`src/rtl/seq_compare.sv`:
```
// seq_compare: serial magnitude comparator. Two WIDTH-bit operands are
// captured on an accepted start and compared one 2-bit pair per cycle, LSB
// pair first. A later, more significant pair that differs overrides the
// verdict of the lower pairs, so the result after the MSB pair is the full
// comparison.
//
// Configuration macro: SEQ_COMPARE_SIGNED_EN
//   defined   - operands are two's complement. The sign bits are inverted in
//               the final (MSB) pair before that pair is compared.
//   undefined - unsigned compare. No sign handling logic is built.
// Latency and handshake are the same in both builds.
//
// Ports:
//   clk     in   clock, all state changes on the rising edge
//   rst     in   synchronous active-high reset, has priority over start
//   start   in   begin a comparison; sampled only in IDLE
//   a, b    in   operands [WIDTH-1:0]; sampled only on the accepted start cycle
//   busy    out  high while in RUN
//   done    out  one-cycle pulse in DONE; greater/less are valid from here on
//   greater out  a > b
//   less    out  a < b (greater = less = 0 after done means a == b)
//
// Handshake: start is a request with no acknowledge. It is taken on any
// rising edge where the FSM is in IDLE and rst is low, and ignored otherwise.
// done marks the result. The result then holds until the next accepted start
// or reset.
module seq_compare #(
  parameter int WIDTH = 8
) (
  input  logic             clk,
  input  logic             rst,
  input  logic             start,
  input  logic [WIDTH-1:0] a,
  input  logic [WIDTH-1:0] b,
  output logic             busy,
  output logic             done,
  output logic             greater,
  output logic             less
);

  localparam int PAIRS = WIDTH / 2;
  localparam int CW    = (PAIRS > 1) ? $clog2(PAIRS) : 1;
  localparam logic [CW-1:0] LAST = CW'(PAIRS - 1);

  generate
    if ((WIDTH < 2) || ((WIDTH % 2) != 0)) begin : g_bad_width
      $error("seq_compare: WIDTH must be even and >= 2");
    end
  endgenerate

  typedef enum logic [1:0] {
    IDLE = 2'd0,
    RUN  = 2'd1,
    DONE = 2'd2
  } state_t;

  state_t          state, state_next;
  logic [WIDTH-1:0] sa, sa_next;
  logic [WIDTH-1:0] sb, sb_next;
  logic [CW-1:0]   cnt, cnt_next;
  logic            greater_next, less_next;
  logic [1:0]      pa, pb;

  always_ff @(posedge clk) begin
    if (rst) begin
      state   <= IDLE;
      sa      <= '0;
      sb      <= '0;
      cnt     <= '0;
      greater <= 1'b0;
      less    <= 1'b0;
    end else begin
      state   <= state_next;
      sa      <= sa_next;
      sb      <= sb_next;
      cnt     <= cnt_next;
      greater <= greater_next;
      less    <= less_next;
    end
  end

  always_comb begin
    state_next   = state;
    sa_next      = sa;
    sb_next      = sb;
    cnt_next     = cnt;
    greater_next = greater;
    less_next    = less;
    pa           = sa[1:0];
    pb           = sb[1:0];
`ifdef SEQ_COMPARE_SIGNED_EN
    // Inverting the sign bits maps two's complement order onto unsigned
    // order. Only the MSB pair carries the sign.
    if (cnt == LAST) begin
      pa[1] = ~sa[1];
      pb[1] = ~sb[1];
    end
`endif
    case (state)
      IDLE: begin
        if (start) begin
          state_next   = RUN;
          sa_next      = a;
          sb_next      = b;
          cnt_next     = '0;
          greater_next = 1'b0;
          less_next    = 1'b0;
        end
      end
      RUN: begin
        // An equal pair keeps the verdict of the lower pairs.
        if (pa > pb) begin
          greater_next = 1'b1;
          less_next    = 1'b0;
        end else if (pa < pb) begin
          greater_next = 1'b0;
          less_next    = 1'b1;
        end
        sa_next  = sa >> 2;
        sb_next  = sb >> 2;
        cnt_next = cnt + CW'(1);
        if (cnt == LAST) begin
          state_next = DONE;
        end
      end
      DONE: begin
        state_next = IDLE;
      end
      default: begin
        state_next = IDLE;
      end
    endcase
  end

  assign busy = (state == RUN);
  assign done = (state == DONE);

endmodule

```
`config.mk`:
```
export PLATFORM = ihp-sg13g2
export DESIGN_NAME = seq_compare
export DESIGN_NICKNAME = d
export VERILOG_FILES = /design/src/rtl/seq_compare.sv
export SDC_FILE = /design/constraint.sdc
export NUM_CORES = 1
export LEC_CHECK = 0
export CAP_MARGIN = 40
export CORE_AREA = 20 20 83 86
export DETAILED_ROUTE_END_ITERATION = 16
export DIE_AREA = 0 0 103 106
export DONT_BUFFER_PORTS = 1
export GPL_ROUTABILITY_DRIVEN = 0
export PLACE_DENSITY = 0.71
export SLEW_MARGIN = 10
export SYNTH_ARGS = -nofsm -noshare
export SYNTH_HDL_FRONTEND = slang
export SYNTH_SLANG_ARGS = --single-unit
```
`constraint.sdc`:
```
create_clock -name clk -period 2.5 [get_ports clk]
set_input_delay 0.5 -clock clk [delete_from_list [all_inputs] [get_ports clk]]
set_output_delay 0.5 -clock clk [all_outputs]
set_load 0.02 [all_outputs]
```
==> flow_metrics.py, run 1 <==
metrics = {
    "worst_hold_path": {
        "hp-start": "sb[3]",
        "min_path_type": "reg -> reg",
        "holdPathStages": 2,
    },
    "pwr": {
        "seqPwrFrac": 0.747,
        "swShare": 0.178,
        "ir_drop_v": 0.00321,
        "p_leak_uw": 0.104,
        "powerDensity_nw_per_um2": 311,
        "p_sw_uw": 121,
        "total_power_uw": 683,
        "p_clk_frac": 0.173,
        "combPwrFrac": 0.080,
        "cell_internal_pwr_uw": 562,
    },
    "die": {
        "dieArea_um2": 10900,
        "initial_core_util": 0.551,
        "die_h_um": 106,
        "io_pins": 23,
        "rows": 16,
        "core-area_um2": 3770,
        "tapCellCount": 0,
        "die_w_um": 103,
    },
    "sta": {
        "fin_crit_sh": 0.557,
        "fin_tns_setup_ns": 0,
        "fin_crit_ns": 1.39,
        "clock.fmax_mhz": 718,
        "slew_headroom": 0.877,
        "hold_viol": 0,
        "slew_violations": 0,
        "tightest_slew_ns": 0.308,
        "rsz0062_at_grt": "false",
        "setup_violations": 0,
        "final.setup_skew_ns": 0.00767,
        "drv_fanout": 0,
    },
    "critical_path": {
        "cpMaxStageDelayCell": "buf_1",
        "cp-end-kind": "output pin",
        "worstPathCellList": "nand2b_2, inv_4, buf_1",
        "critPathArrivalTime_ns": 0.89,
        "crit_required_ns": 2.00,
        "start_kind": "register",
        "path_class": "reg -> out",
        "critical_path.startpoint": "state[1]",
        "crit-reg2reg-launch": "state[0]",
        "critPathMaxStageDelay_ns": 0.27,
        "worst_r2r_path_depth": 6,
        "critical_path.max_fanout": 8,
    },
    "logic_synthesis": {
        "ys_warn_count": 1,
        "synth.ff_latch_count": 22,
        "syn_area_per_cell_um2": 17.5,
        "synth.distinct_cells": 24,
        "synth_cells": 119,
        "netlist_area_um2": 2080,
        "ys_seq_area_frac": 0.518,
    },
    "flow_run": {
        "drv_cap": 0,
    },
    "drt": {
        "via_count": 838,
        "drt_iter0_drc": 48,
        "highest_layer": "Metal4",
        "wl_metal3_mm": 1.39,
        "wirelength_mm": 3.39,
        "drc": 0,
        "vias_per_cell": 5.74,
        "ant_nets": 0,
        "dr_wl_metal4_um": 21,
        "drtPass1Iterations": 4,
        "wl_metal2_mm": 1.97,
        "wl_per_cell_um": 23.2,
    },
    "grt": {
        "grt_max_degree": 24,
        "grt_pass1_wl_mm": 5.44,
        "antenna_found_initial": 0,
        "grt.overflow.total": 0,
        "grt_pass1_vias": 869,
        "track_usage": 0.0472,
    },
    "clock_tree": {
        "clkTransAtPathRegs_ns": 0.06,
        "clockRootBuffer": "buf_2",
        "clock-sinks": 22,
        "ctsHoldBuffers": 0,
        "clockBufferDepth": 2,
        "cts_buffers": 5,
        "cts_tree": "built",
        "cts_setup_buffers": 0,
        "htree_levels": 2,
        "cts_resized": 0,
        "clock_latency_ns": 0.20,
    },
    "placed_design": {
        "place_area_um2": 2140,
        "io_buffers": 0,
        "dp_hpwl_mm": 2.62,
    },
    "finish": {
        "area_growth_pct": 5.49,
        "diodes": 0,
        "layout.nets": 165,
        "layout_common_cells": "dfrbpq_1 (22), tiehi (22), inv_1 (14), nand2_1 (13), a221oi_1 (13)",
        "drive_above_1_share": 0.110,
        "design_area_um2": 2200,
    },
    "status": {
        "status": "complete, no violations",
    },
}
per-stage QoR:
| stage | util | setup slack, ns | hold WS [ns] | std cells |
|---|---|---|---|---|
| after floorplan | - | 1.43 | 0.282 | 140 |
| after global placement | 0.567 | 1.12 | 0.286 | 139 |
| after detailed placement | 0.567 | 1.05 | 0.297 | 139 |
| after CTS | 0.582 | 1.08 | 0.315 | 146 |
| after global routing | 0.582 | 1.01 | 0.330 | 146 |
| final | 0.582 | 1.11 | 0.312 | 146 |
Yosys cell counts (all sizes together):
cell	number	area, um^2
a21oi	16	189
nor2	10	76.2
o21ai	2	18.1
nand2b	5	50.8
a22oi	5	54.2
nor2b	3	27.2
and2	1	9.07
and3	1	12.7
tiehi	1	7.26
or2	2	18.1
nor3	4	36.3
a221oi	13	189
inv	13	76.2
buf	8	145
dfrbpq	22	1080
nand2	13	94.3
final cells by class:
cell class | count | area, um^2
tie cells | 22 | 160
multi-input cells | 75 | 775
inverters | 13 | 76.2
repair buffers | 7 | 50.8
fillers | 218 | 1580
clock buffers | 5 | 45.4
clock inverters | 2 | 10.9
flip-flops and latches | 22 | 1080
critical path: cells and delay by family (launching register included):
family | cells | cell delay, ns
buffers and inverters | 2 | 0.33
DFF | 1 | 0.22
and+or+nand+nor | 1 | 0.14
sequential cells by signal (all words and copies together), names as in the netlist:
register  flops
greater       1
state         2
sb            8
cnt           2
less          1
sa            8
layer usage:
| layer | GRT usage | vias to the layer above |
|---|---|---|
| Metal1 | - | 461 |
| Metal2 | 0.126 | 365 |
| Metal3 | 0.0708 | 12 |
| Metal4 | 0 | 0 |
| Metal5 | 0 | - |
power groups by stage:
stage / Sequential, uW / Clock, uW / Combinational (uW)
final: 510 / 118 / 54.9
after global routing: 511 / 134 / 63.7
after CTS: 510 / 121 / 55.1
after detailed placement: 519 / 0 / 55.0
after global placement: 519 / 0 / 52.6
after floorplan: 516 / 0 / 56.5
logic make-up (layout without fill, tap and decap cells):
logic type / Yosys count / in the layout / share of synthesized area
simple gates: 39 / 39 / 0.156
flops: 22 / 22 / 0.518
compound gates: 36 / 36 / 0.216
other cells: 1 / 22 / 0.00349
buf+inv: 21 / 27 / 0.106
final timing paths:
| path | slack [ns] | end |
|---|---|---|
| setup / recovery | 1.11 | busy |
| setup reg to reg | 1.30 | sa[2] |
| hold / removal | 0.31 | sb[3] |
| hold reg to reg | 0.31 | sb[3] |
Note: power is estimated with default switching activity, not from simulation.
==> inputs of run 2 (changes only) <==
--- a/config.mk
+++ b/config.mk
@@ -5,13 +5,14 @@
 export SDC_FILE = /design/constraint.sdc
 export NUM_CORES = 1
 export LEC_CHECK = 0
+export ABC_AREA = 1
 export CAP_MARGIN = 40
 export CORE_AREA = 20 20 83 86
 export DETAILED_ROUTE_END_ITERATION = 16
 export DIE_AREA = 0 0 103 106
 export DONT_BUFFER_PORTS = 1
 export GPL_ROUTABILITY_DRIVEN = 0
-export PLACE_DENSITY = 0.71
+export PLACE_DENSITY = 0.7
 export SLEW_MARGIN = 10
 export SYNTH_ARGS = -nofsm -noshare
 export SYNTH_HDL_FRONTEND = slang
==> constraint.sdc (replaced) <==
create_clock -name clk -period 1.4 [get_ports clk]
set_input_delay 0.28 -clock clk [delete_from_list [all_inputs] [get_ports clk]]
set_output_delay 0.28 -clock clk [all_outputs]
set_load 0.02 [all_outputs]
==> run 2 against run 1 <==
Against the previous run: clock skew down 0.0053 ns; largest cell class unchanged; combinational power rose to 2.6 times the previous value; sequential share of layout area up 0.29 points; synthesized cell count up 4.2%.
==> flow_metrics.py, run 2 <==
metrics = {
    "sta": {
        "drv_fanout": 0,
        "tightest_slew_ns": 0.326,
        "hold_viol": 0,
        "fin_tns_setup_ns": 0,
        "fin_crit_ns": 1.10,
        "clock.fmax_mhz": 910,
        "setup_violations": 0,
        "rsz0062_at_grt": "false",
        "fin_crit_sh": 0.785,
        "setup_ws_ns": 0.301,
        "slew_headroom": 0.870,
        "slew_violations": 0,
        "final.setup_skew_ns": 0.00237,
    },
    "die": {
        "io_pins": 23,
        "tapCellCount": 0,
        "die_h_um": 106,
        "initial_core_util": 0.535,
        "core-area_um2": 3770,
        "die_w_um": 103,
        "dieArea_um2": 10900,
        "rows": 16,
    },
    "pwr": {
        "ir_drop_v": 0.00507,
        "powerDensity_nw_per_um2": 594,
        "p_leak_uw": 0.107,
        "total_power_uw": 1300,
    },
    "logic_synthesis": {
        "yosysTopAreaCellShare": 0.534,
        "netlist_area_um2": 2020,
        "syn_area_per_cell_um2": 16.3,
        "synthTopCellsByCount": "a21oi_1 (28), dfrbpq_1 (22), nor2b_1 (13), o21ai_1 (13), nor2_1 (9)",
        "yosysTopAreaCell": "dfrbpq_1",
        "synth_ff_type": "dfrbpq_1",
        "synth.distinct_cells": 18,
        "synth_cells": 124,
        "ys_seq_area_frac": 0.534,
        "yosysMostFrequentCell": "a21oi_1",
        "synth.ff_latch_count": 22,
        "synthTopCellsByArea": "dfrbpq_1 (53%), a21oi_1 (13%), nor2b_1 (5.8%), o21ai_1 (5.8%), buf_8 (3.5%)",
        "ys_warn_count": 1,
    },
    "grt": {
        "track_usage": 0.0467,
        "antenna_found_initial": 0,
        "grt.overflow.total": 0,
        "grt_pass1_vias": 870,
        "grt_max_degree": 9,
        "grt_pass1_wl_mm": 5.36,
    },
    "worst_hold_path": {
        "min_path_type": "in -> reg",
    },
    "critical_path": {
        "critical_path.max_fanout": 8,
        "start_kind": "register",
        "cpMaxStageDelayCell": "buf_1",
        "crit_required_ns": 1.12,
        "critPathMaxStageDelay_ns": 0.23,
        "cp-end-kind": "output pin",
        "worstPathCellList": "inv_2, nor2_2, buf_1",
        "path_class": "reg -> out",
        "critPathArrivalTime_ns": 0.82,
    },
    "clock_tree": {
        "cts_buffers": 5,
        "ctsHoldBuffers": 0,
        "clockBufferDepth": 2,
        "clockRootBuffer": "buf_2",
        "clkTransAtPathRegs_ns": 0.06,
        "clock-sinks": 22,
        "cts_resized": 0,
        "clock_latency_ns": 0.20,
        "htree_levels": 2,
        "cts_setup_buffers": 0,
        "cts_tree": "built",
    },
    "drt": {
        "wl_per_cell_um": 21.1,
        "via_count": 855,
        "vias_per_cell": 5.55,
        "ant_nets": 0,
        "drc": 0,
        "drt_iter0_drc": 49,
        "wirelength_mm": 3.26,
        "drtPass1Iterations": 4,
    },
    "finish": {
        "area_growth_pct": 8.18,
        "drive_above_1_share": 0.0779,
        "final_cells": 154,
        "design_area_um2": 2180,
        "largestRegisters": "sa x8, sb x8",
        "final_common_cell": "a21oi_1",
        "diodes": 0,
        "layout.nets": 173,
        "layout_common_cells": "a21oi_1 (28), dfrbpq_1 (22), tiehi (22), nor2b_1 (13), o21ai_1 (13)",
    },
    "placed_design": {
        "dp_hpwl_mm": 2.61,
        "dp_cells": 147,
        "dp_slack_ns": 0.362,
        "place_area_um2": 2130,
        "io_buffers": 0,
    },
    "status": {
        "status": "complete, no violations",
    },
    "flow_run": {
        "drv_cap": 0,
    },
}
## run 2: cell types whose count changed after synthesis, moves of 5 or more
cell,change
nor2b_1,+10
a21oi_2,-6
a221oi_1,-13
nand2_1,-5
a21oi_1,+20
o21ai_1,+11
inv_1,-7
## run 2: path summary, 6_finish.rpt
path,start,endpoint,slack (ns),depth (start not counted)
worst min-delay path,rst,sb[6],0.13,1
worst min register to register,cnt[1],cnt[1],0.33,2
worst max-delay path,state[0],busy,0.30,3
worst max register to register,state[0],sb[0],0.39,7
## run 2: kinds of logic after synthesis
group / after synthesis / share of synthesized area
other: 1 / 0.00360
DFF: 22 / 0.534
AOI/OAI and AO/OA: 47 / 0.220
and+or+nand+nor: 38 / 0.160
buffers and inverters: 16 / 0.0818
## run 2: report_power, final
part           internal, uW  total (uW)  switching (uW)
clock network          75.7         207             132
registers               917         943            26.7
logic                  50.4         145            94.8
total                  1040        1300             253
## run 2: routing by layer
layer   global-route usage  up-vias  routed length (um)
Metal5                   0        -                   0
Metal4                   0        0                  53
Metal3              0.0708       16                1460
Metal2               0.124      368                1750
Metal1                   -      471                   -
## run 2: layout make-up
cell class	instances	area, um^2
Inverter	8	49.0
Tie cell	22	160
Fill cell	215	1590
Clock buffer	5	45.4
Timing Repair Buffer	10	72.6
Sequential cell	22	1080
Multi-Input combinational cell	85	767
Clock inverter	2	10.9
## run 2: metrics by stage
step | hold slack, ns | util
2_1_floorplan | 0.289 | -
3_3_place_gp | 0.299 | 0.563
3_5_place_dp | 0.310 | 0.563
4_1_cts | 0.120 | 0.578
5_1_grt | 0.102 | 0.578
6_report | 0.127 | 0.578
## run 2: worst max-delay path, delay by kind of cell, from the launching register on
family / cells / cell delay, ns
buffers and inverters: 2 / 0.28
flip-flops: 1 / 0.22
AND/OR/NAND/NOR: 1 / 0.12
==> inputs of run 3 (changes only) <==
--- a/config.mk
+++ b/config.mk
@@ -12,7 +12,7 @@
 export DIE_AREA = 0 0 103 106
 export DONT_BUFFER_PORTS = 1
 export GPL_ROUTABILITY_DRIVEN = 0
-export PLACE_DENSITY = 0.7
+export PLACE_DENSITY = 0.72
 export SLEW_MARGIN = 10
 export SYNTH_ARGS = -nofsm -noshare
 export SYNTH_HDL_FRONTEND = slang
==> constraint.sdc (replaced) <==
create_clock -name clk -period 0.9 [get_ports clk]
set_input_delay 0.18 -clock clk [delete_from_list [all_inputs] [get_ports clk]]
set_output_delay 0.18 -clock clk [all_outputs]
set_load 0.02 [all_outputs]
==> run 3 against run 2 <==
Against the previous run: sequential power is 56% higher; clock skew up 0.0040 ns; combinational power up 88%; routed wire length up 4.7%.
==> flow_metrics.py, run 3 (synthesis results as in run 2) <==
metrics = {
    "drt": {
        "wl_per_cell_um": 20.8,
        "ant_nets": 0,
        "drc": 0,
        "via_count": 884,
        "drtPass1Iterations": 4,
        "vias_per_cell": 5.39,
        "wirelength_mm": 3.41,
        "drt_iter0_drc": 34,
    },
    "finish": {
        "drive_above_1_share": 0.140,
        "largestRegisters": "sa x8, sb x8",
        "final_common_cell": "a21oi_1",
        "n_fill_cell": 192,
        "diodes": 0,
        "layout_common_cells": "a21oi_1 (27), tiehi (22), dfrbpq_1 (20), nor2b_1 (13), o21ai_1 (13)",
        "layout.nets": 183,
        "final_cells": 164,
        "area_growth_pct": 15.4,
        "design_area_um2": 2330,
    },
    "critical_path": {
        "ff2ff_setup_slack_ns": 0.04,
        "cp-end-kind": "output pin",
        "crit-reg2reg-launch": "state[0]",
        "cpMaxStageDelayCell": "dfrbpq_2",
        "critPathArrivalTime_ns": 0.70,
        "worstPathCellList": "inv_4, nor2_2, buf_8",
        "critPathMaxStageDelay_ns": 0.22,
        "critical_path.max_fanout": 7,
        "critical_path.top_delay_family": "flip-flops",
        "worst_r2r_path_depth": 7,
        "crit_required_ns": 0.72,
        "path_class": "reg -> out",
        "r2r-end": "cnt[1]",
        "path_buf_inv": 2,
        "start_kind": "register",
    },
    "sta": {
        "fin_crit_sh": 0.980,
        "slew_violations": 0,
        "clock.fmax_mhz": 1130,
        "drv_fanout": 0,
        "setup_ws_ns": 0.0183,
        "whs_ns": 0.108,
        "hold_viol": 0,
        "fin_crit_ns": 0.882,
        "setup_violations": 0,
        "rsz0062_at_grt": "true",
        "final.setup_skew_ns": 0.00638,
        "tightest_slew_ns": 0.200,
        "slew_headroom": 0.920,
    },
    "die": {
        "die_w_um": 103,
        "die_h_um": 106,
        "core-area_um2": 3770,
        "tapCellCount": 0,
        "dieArea_um2": 10900,
        "rows": 16,
        "io_pins": 23,
        "initial_core_util": 0.535,
    },
    "clock_tree": {
        "cts_buffers": 5,
        "clockRootBuffer": "buf_2",
        "clock_latency_ns": 0.21,
        "clock-sinks": 22,
        "clkTransAtPathRegs_ns": 0.07,
        "htree_levels": 2,
        "cts_tree": "built",
        "clockBufferDepth": 2,
    },
    "pwr": {
        "powerDensity_nw_per_um2": 891,
        "total_power_uw": 2070,
        "p_leak_uw": 0.103,
        "ir_drop_v": 0.00847,
    },
    "flow_run": {
        "drv_cap": 0,
    },
    "placed_design": {
        "dp_hpwl_mm": 2.65,
        "dp_slack_ns": -0.0340,
        "dp_cells": 150,
        "io_buffers": 0,
        "place_area_um2": 2160,
    },
    "grt": {
        "grt.overflow.total": 0,
        "track_usage": 0.0474,
        "grt_busiest_layer": "Metal2",
        "metal3_usage": 0.0754,
        "grt_use_metal2": 0.121,
        "antenna_found_initial": 0,
        "grt_pass1_wl_mm": 5.42,
        "gr-usage-metal4": 0,
        "grt_max_degree": 9,
        "grt_pass1_vias": 937,
    },
    "worst_hold_path": {
        "hp-start": "b[7]",
        "holdPathEnd": "sb[7]",
        "holdPathStages": 2,
        "min_path_type": "in -> reg",
    },
    "status": {
        "status": "complete, no violations",
    },
}
==> run 3: per-layer routing <==
metal	part of all wire	wire length, um
Metal5	0	0
Metal4	0.0050	17
Metal3	0.44	1490
Metal2	0.56	1900
==> run 3: worst max-delay path by stage <==
| stage | endpoint | slack [ns] | depth (start not counted) | startpoint |
|---|---|---|---|---|
| global placement | sa[4] | 0.06 | 6 | state[0] |
| floorplan | cnt[1] | 0.17 | 7 | state[0] |
| finish | busy | 0.02 | 3 | state[0] |
| CTS | busy | -0.006 | 3 | state[0] |
| global route | busy | -0.05 | 3 | state[0] |
| detailed placement | sa[5] | -0.03 | 6 | state[0] |
==> run 3: what timing repair did <==
item,CTS,global route
setup endpoints to repair,4,11
hold buffers,0,2
gates resized for setup,3,7
pin swaps,1,2
setup buffers,2,3
hold endpoints to repair,0,6
==> run 3: stage by stage <==
stage	setup TNS [ns]	util
detailed placement	-0.0340	0.573
global route	-0.203	0.617
CTS	-0.00607	0.595
global placement	0	0.573
finish	0	0.617
floorplan	0	-
==> run 3: report_power, final <==
| part | switching [uW] | internal (uW) |
|---|---|---|
| Combinational | 160 | 113 |
| Sequential | 42.1 | 1430 |
| Clock | 214 | 118 |
==> run 3: area by class of cell <==
class	count	area [um^2]	share of cell area
sequential	22	1080	0.465
multi-input combinational	85	777	0.334
timing repair buffer	20	201	0.0865
tie	22	160	0.0686
inverter	8	52.6	0.0226
clock buffer	5	45.4	0.0195
clock inverter	2	10.9	0.00468
